==> src/rtl/rr_arbiter4.sv <==
// rtl/rr_arbiter4.sv - four-requester round-robin arbiter with bounded hold time
//
// Shares one downstream resource among four requesters. A rotating priority
// pointer gives fairness. A hold counter forces a handoff once the current
// holder has kept the grant for MAX_HOLD cycles while someone else is waiting.
//
// Ports:
//   clk     - system clock, rising edge
//   rst     - synchronous reset, active-high
//   en      - arbitration enable; low drops any grant and idles the arbiter
//   req     - request vector, req[k]=1 means requester k wants the resource
//   gnt     - registered one-hot grant, 0000 when idle
//   gnt_id  - binary index of the holder, meaningful while gnt_vld=1
//   gnt_vld - 1 while a grant is active
module rr_arbiter4 #(
    parameter int MAX_HOLD = 8
) (
    input  logic       clk,
    input  logic       rst,
    input  logic       en,
    input  logic [3:0] req,
    output logic [3:0] gnt,
    output logic [1:0] gnt_id,
    output logic       gnt_vld
);

    typedef enum logic {
        IDLE  = 1'b0,
        GRANT = 1'b1
    } state_t;

    localparam logic [7:0] HOLD_MAX = 8'(MAX_HOLD);

    state_t     state;
    logic [1:0] ptr;
    logic [7:0] cnt;

    logic [3:0] cand;
    logic       found;
    logic [1:0] win;

    // Candidates for the next grant. While granting, the holder is removed so
    // that a timeout rotates to someone else. On release req[holder] is
    // already 0, so the same mask serves both cases.
    always_comb begin
        cand = req;
        if (state == GRANT) begin
            cand = req & ~gnt;
        end
    end

    // Rotating priority search starting at ptr. ptr always sits at
    // holder+1 during a grant, so this also finds "first pending after h".
    always_comb begin
        found = 1'b0;
        win   = 2'd0;
        for (int i = 0; i < 4; i++) begin
            if (!found && cand[ptr + 2'(i)]) begin
                found = 1'b1;
                win   = ptr + 2'(i);
            end
        end
    end

    always_ff @(posedge clk) begin
        if (rst) begin
            state   <= IDLE;
            ptr     <= 2'd0;
            cnt     <= 8'd0;
            gnt     <= 4'b0000;
            gnt_id  <= 2'd0;
            gnt_vld <= 1'b0;
        end else if (!en) begin
            // ptr is deliberately kept so fairness resumes where it left off
            state   <= IDLE;
            cnt     <= 8'd0;
            gnt     <= 4'b0000;
            gnt_vld <= 1'b0;
        end else begin
            case (state)
                IDLE: begin
                    if (found) begin
                        state   <= GRANT;
                        gnt     <= 4'b0001 << win;
                        gnt_id  <= win;
                        gnt_vld <= 1'b1;
                        ptr     <= win + 2'd1;
                        cnt     <= 8'd1;
                    end
                end
                GRANT: begin
                    if (!req[gnt_id] || (cnt == HOLD_MAX && found)) begin
                        // Release or timeout: hand off without an idle gap
                        // when anyone else is waiting.
                        if (found) begin
                            gnt    <= 4'b0001 << win;
                            gnt_id <= win;
                            ptr    <= win + 2'd1;
                            cnt    <= 8'd1;
                        end else begin
                            state   <= IDLE;
                            gnt     <= 4'b0000;
                            gnt_vld <= 1'b0;
                            cnt     <= 8'd0;
                        end
                    end else if (cnt != HOLD_MAX) begin
                        cnt <= cnt + 8'd1;
                    end
                end
                default: begin
                    state   <= IDLE;
                    gnt     <= 4'b0000;
                    gnt_vld <= 1'b0;
                    cnt     <= 8'd0;
                end
            endcase
        end
    end

endmodule

==> config.mk <==
export PLATFORM = asap7
export DESIGN_NAME = rr_arbiter4
export DESIGN_NICKNAME = d
export VERILOG_FILES = /design/src/rtl/rr_arbiter4.sv
export SDC_FILE = /design/constraint.sdc
export NUM_CORES = 1
export LEC_CHECK = 0
export BUFFER_PORTS_ARGS = -buffer_cell BUFx2_ASAP7_75t_R
export CORE_MARGIN = 1
export CORE_UTILIZATION = 40
export CORNER = BC
export DETAILED_ROUTE_END_ITERATION = 16
export GPL_ROUTABILITY_DRIVEN = 1
export PLACE_DENSITY_LB_ADDON = 0.15
export RECOVER_POWER = 100
export SYNTH_ARGS = -nofsm -noshare
export SYNTH_HDL_FRONTEND = slang
export SYNTH_SLANG_ARGS = --single-unit
==> constraint.sdc <==
# times in ps, capacitances in fF
create_clock -name clk -period 635 [get_ports clk]
set_clock_uncertainty 5 [all_clocks]
set_input_delay 31.75 -clock clk [delete_from_list [all_inputs] [get_ports clk]]
set_output_delay 31.75 -clock clk [all_outputs]
set_load 2 [all_outputs]
==> impl_metrics.toml, run 1 <==
[outcome]
status = "completed"

[critical_path]
slowest_delay_ps = 77
path_max_fanout = 17
crit_type = "reg2reg"
cp_common_cell = "AND2x2"
arrival_ps = 268
path_buf_inv = 0
slowest_stage = "DFFHQNx1"
cp-start-kind = "register"
critPathTopFamily = "simple AND/OR/NAND/NOR gates"
cp-end-kind = "register"
cp_cell_sequence = "OAI21x1 -> AND4x1 -> OR4x1 -> AND2x2 -> XOR2x2 -> AND2x2"
crit_required_ps = 658

[timing]
rsz0062_at_grt = "no"
finalSetupViolations = 0
finalCritPeriodShare_pct = 38.5
min_period_ps = 244
final-max-slew-violation-count = 0
worst_pin_slew_ps = 96.6
fin_setup_tns_ps = 0
worst_slack_ps = 391
hold_viol = 0
relSlewSlack_pct = 69.8
fmax_ghz = 4.10

[route]
vias = 1291
wl_m4_um = 30
routedWlPerCell_um = 1.59
drt-total-wl_um = 311
final_antenna_net_count = 0
vias_per_cell = 6.62
m2_length_um = 129
drc = 0
wl_m3_um = 142
initialDrtViolationCount = 43
first_pass_iters = 2

[floorplan]
start_util_pct = 42.3
placementRows = 23
core-area_um2 = 39.9
io_pins = 14
die_x_um = 8.49
die_h_um = 8.49
dieArea_um2 = 72.1

[clock_network]
cts_tree = "built"
clockRootBuffer = "BUFx2"
cts_setup_buffers = 0
clk_pin_slew_ps = 24
clk_latency_ps = 33
cts_buffers = 3
cts_hold_buf = 0
clockBufferDepth = 2
ctsHtreeMaxLevel = 1
cts_sinks = 18
cts_resized = 0

[cells_and_area]
seq_area_um2 = 5.25
diodes = 0
multiInputGateArea_um2 = 10.3
syn_to_final_growth_pct = 12.5
nFillCells = 227
drive_above_1_share_pct = 36.2
layout.nets = 157
layout.cells.non_filler = 195

[yosys]
yosysTopAreaCell = "DFFHQNx1"
synth_top_area_share_pct = 31.1
syn-mean-instance-area_um2 = 0.124
synth_cell_types = 31
synth_nets = 143
yosys-top-cells-count = "DFFHQNx1 (18), INVx1 (18), NAND2x1 (14)"
ys_ff_latch = 18
syn_inst = 136
synthTopCellsByArea = "DFFHQNx1 (31%), NAND2x1 (7.3%), OA21x2 (6.7%)"
netlist_area_um2 = 16.9
seq_area_frac_synth_pct = 31.1
yosysWarnings = 1
async_flop_share_pct = 0
synth-main-ff-cell = "DFFHQNx1"

[placement]
dpl_worst_slack_ps = 392
gp_congestion = 0.487
hpwl_um = 242
port_buffers = 13
dp_cells = 191

[global_routing]
grt_start_max_net_pins = 18
grt_pass1_wl_um = 513
track_usage_pct = 5.68
grt-ovfl-total = 0
first_global_vias = 1188

[power_and_ir_drop]
peakVddDrop_mv = 1.23
power_density_nw_per_um2 = 5270
leakagePower_nw = 11.2

[job]
drv_cap = 0

[worst_hold_path]
hold_class = "in2reg"
report_power, final:
part | switching [mW] | total, mW | leakage, nW | internal (mW)
registers | 0.00359 | 0.0492 | 2.94 | 0.0457
clock network | 0.0139 | 0.0241 | 0.217 | 0.0102
logic | 0.0142 | 0.0268 | 8.05 | 0.0126
total | 0.0316 | 0.100 | 11.2 | 0.0685
cells by family (layout without fill, tap and decap cells):
kind of cell              after synthesis  in the layout  share of synthesized area (%)
AOI/OAI and AO/OA                      45             45                           29.9
and+or+nand+nor                        49             49                           29.5
DFF                                    18             18                           31.1
buffers and inverters                  22             35                           7.61
xor gates and xnor gates                2              2                           1.90
worst register-to-register path: stages, from the launching register on:
cell      delay [ps]
DFFHQNx1          77
OAI21x1           37
AND4x1            43
OR4x1             18
AND2x2            19
XOR2x2            26
AND2x2            14
layer usage:
metal	track usage [%]	share of wire [%]	up-vias
M7	0	0	-
M6	0	0	0
M5	1.56	2.9	0
M4	1.73	9.6	9
M3	10.6	46	65
M2	13.9	41	700
M1	-	-	517
per-stage QoR:
| step | utilization [%] | power [mW] | area, µm² | hold WS (ps) |
|---|---|---|---|---|
| 2_1_floorplan | - | 0.0739 | 16.9 | 26.9 |
| 3_3_place_gp | 46.8 | 0.0775 | 18.7 | 42.3 |
| 3_5_place_dp | 46.8 | 0.0777 | 18.7 | 42.1 |
| 4_1_cts | 47.6 | 0.101 | 19.0 | 3.74 |
| 5_1_grt | 47.6 | 0.103 | 19.0 | 4.40 |
| 6_report | 47.6 | 0.100 | 19.0 | 4.52 |
cell usage in the layout (no fill, tap or decap):
| master | synthesis | layout |
|---|---|---|
| NOR3x1 | 1 | 1 |
| AO221x1 | 2 | 2 |
| AND4x1 | 6 | 7 |
| XNOR2x2 | 1 | 1 |
| AO21x1 | 8 | 8 |
| AND2x2 | 4 | 4 |
| AOI21x1 | 3 | 3 |
| BUFx2 | 0 | 16 |
| OR3x2 | 2 | 2 |
| AOI221x1 | 2 | 2 |
| AND3x1 | 4 | 4 |
| NAND2x1 | 14 | 14 |
| AND5x2 | 1 | 1 |
| INVx1 | 18 | 18 |
| BUFx4f | 1 | 1 |
| DFFHQNx1 | 18 | 18 |
| NOR2x1 | 1 | 1 |
| OR2x4 | 1 | 1 |
| OA21x2 | 11 | 11 |
| OR4x1 | 4 | 4 |
| OR3x4 | 2 | 2 |
| OR4x2 | 2 | 2 |
| OAI21x1 | 8 | 8 |
| OA211x2 | 8 | 8 |
| OR2x2 | 1 | 1 |
| OR5x1 | 1 | 1 |
| OR3x1 | 4 | 4 |
| AO21x2 | 3 | 3 |
| XOR2x2 | 1 | 1 |
cell type report:
class                   count  share of cell area, %
flip-flops and latches     18                   27.6
well taps                  46                   7.07
clock buffers               4                   1.77
multi-input cells          96                   54.4
repair buffers             13                   4.99
inverters                  18                   4.15
final timing paths:
check / end / start / slack [ps] / depth (start not counted)
worst min-delay path: cnt[0] / en / 5 / 2
worst max-delay path: cnt[6] / state / 391 / 6
worst min register to register: cnt[7] / cnt[7] / 48 / 2
worst max register to register: cnt[6] / state / 391 / 6
sequential cells by signal, indices dropped and copies added, names as in the netlist:
| signal | cells |
|---|---|
| cnt | 8 |
| gnt | 4 |
| gnt_id | 2 |
| ptr | 2 |
| gnt_vld | 1 |
| state | 1 |
Power figures use the tool's default switching activity.
==> run 2, diff against run 1 <==
Clock period 635 ps to 245 ps, I/O delays scaled along.
==> impl_metrics.toml, run 2 (same netlist as run 1, synthesis figures left out) <==
[critical_path]
cp_cell_sequence = "AND4x1 -> AND5x1 -> OR4x2 -> AND3x1 -> AND4x1 -> OR3x2"
crit_type = "reg2reg"
path_buf_inv = 0
slowest_delay_ps = 46
cp-end-kind = "register"
arrival_ps = 251
reg2reg_setup_slack_ps = 17
crit_required_ps = 268
slowest_stage = "DFFHQNx1"
cp-start-kind = "register"
path_max_fanout = 11
critPathTopFamily = "simple AND/OR/NAND/NOR gates"
cp_common_cell = "AND4x1"

[floorplan]
die_x_um = 8.49
io_pins = 14
placementRows = 23
core-area_um2 = 39.9
dieArea_um2 = 72.1
die_h_um = 8.49
start_util_pct = 42.3

[cells_and_area]
syn_to_final_growth_pct = 16.0
final_cell_mix = "BUFx2 (19), INVx1 (18), DFFHQNx1 (18)"
top_register = "cnt"
layout.nets = 166
diodes = 0
multiInputGateArea_um2 = 10.2
drive_above_1_share_pct = 39.9
stdcell_area_um2 = 19.6
final_common_cell = "BUFx2"
seq_area_um2 = 5.25
largest_reg_flops = 8
nFillCells = 211
top_regs = "cnt: 8 flops, gnt: 4 flops"

[timing]
worst_slack_ps = 17.1
finalSetupViolations = 0
fmax_ghz = 4.39
rsz0062_at_grt = "no"
min_period_ps = 228
finalCritPeriodShare_pct = 93.0
fin_setup_tns_ps = 0
worst_pin_slew_ps = 67.6
relSlewSlack_pct = 78.9
hold_viol = 0
final-max-slew-violation-count = 0

[global_routing]
grt_start_max_net_pins = 12
first_global_vias = 1261
grt_pass1_wl_um = 539
track_usage_pct = 5.98
grt-ovfl-total = 0

[clock_network]
clk_pin_slew_ps = 26
clockBufferDepth = 2
ctsHtreeMaxLevel = 1
cts_tree = "built"
cts_sinks = 18
clockRootBuffer = "BUFx2"
cts_buffers = 3
clk_latency_ps = 34

[route]
final_antenna_net_count = 0
routedWlPerCell_um = 1.62
drt-total-wl_um = 331
first_pass_iters = 2
vias_per_cell = 6.67
vias = 1360
drc = 0
initialDrtViolationCount = 67

[power_and_ir_drop]
leakagePower_nw = 12.1
total_power_mw = 0.264
peakVddDrop_mv = 3.70
power_density_nw_per_um2 = 13500

[placement]
gp_congestion = 0.486
dpl_worst_slack_ps = 21.3
placed_area_um2 = 19.3
port_buffers = 13
hpwl_um = 261

[worst_hold_path]
hold_class = "in2reg"

[job]
drv_cap = 0

[outcome]
status = "completed"
==> run 2: power by group <==
group	total, mW	internal, mW	switching [mW]
combinational	0.0727	0.0342	0.0385
sequential	0.127	0.118	0.00819
clock	0.0649	0.0265	0.0384
total	0.264	0.179	0.0851
==> run 2: timing repair <==
action	in CTS	in global routing
setup buffers	0	0
gates resized for setup	0	0
endpoints found under the hold margin	3	0
hold buffers	2	0
==> run 2: stage by stage <==
step	instances	util (%)	hold slack [ps]
3_5_place_dp	198	48.3	22.8
4_1_cts	204	49.5	3.19
3_3_place_gp	198	48.3	22.7
2_1_floorplan	136	-	7.38
6_report	204	49.0	3.90
5_1_grt	204	49.0	2.54
==> run 2: area by class of cell <==
type,instances,share of cell area [%]
Sequential cell,18,26.8
Tap cell,46,6.86
Clock buffer,4,1.71
Inverter,18,4.02
Multi-Input combinational cell,96,51.9
Timing Repair Buffer,22,8.64
==> run 2: routing by layer <==
layer	routed length, µm	part of all wire [%]	up-vias	GRT usage [%]
M3	145	44	85	11.2
M7	0	0	-	0
M2	142	43	730	13.8
M4	33	10	10	2.44
M5	9	2.7	0	1.81
M1	-	-	535	-
M6	0	0	0	0
==> run 2: path summary, 6_finish.rpt <==
kind,start,endpoint,depth (start not counted)
min,rst,ptr[1],3
max,cnt[4],ptr[1],6
max reg2reg,cnt[4],ptr[1],6
min reg2reg,cnt[2],cnt[2],2
==> run 2: worst register-to-register path, stage delays in order (launching register included) <==
cell      delay (ps)
DFFHQNx1          46
AND4x1            24
AND5x1            37
OR4x2             20
AND3x1            44
AND4x1            31
OR3x2             15
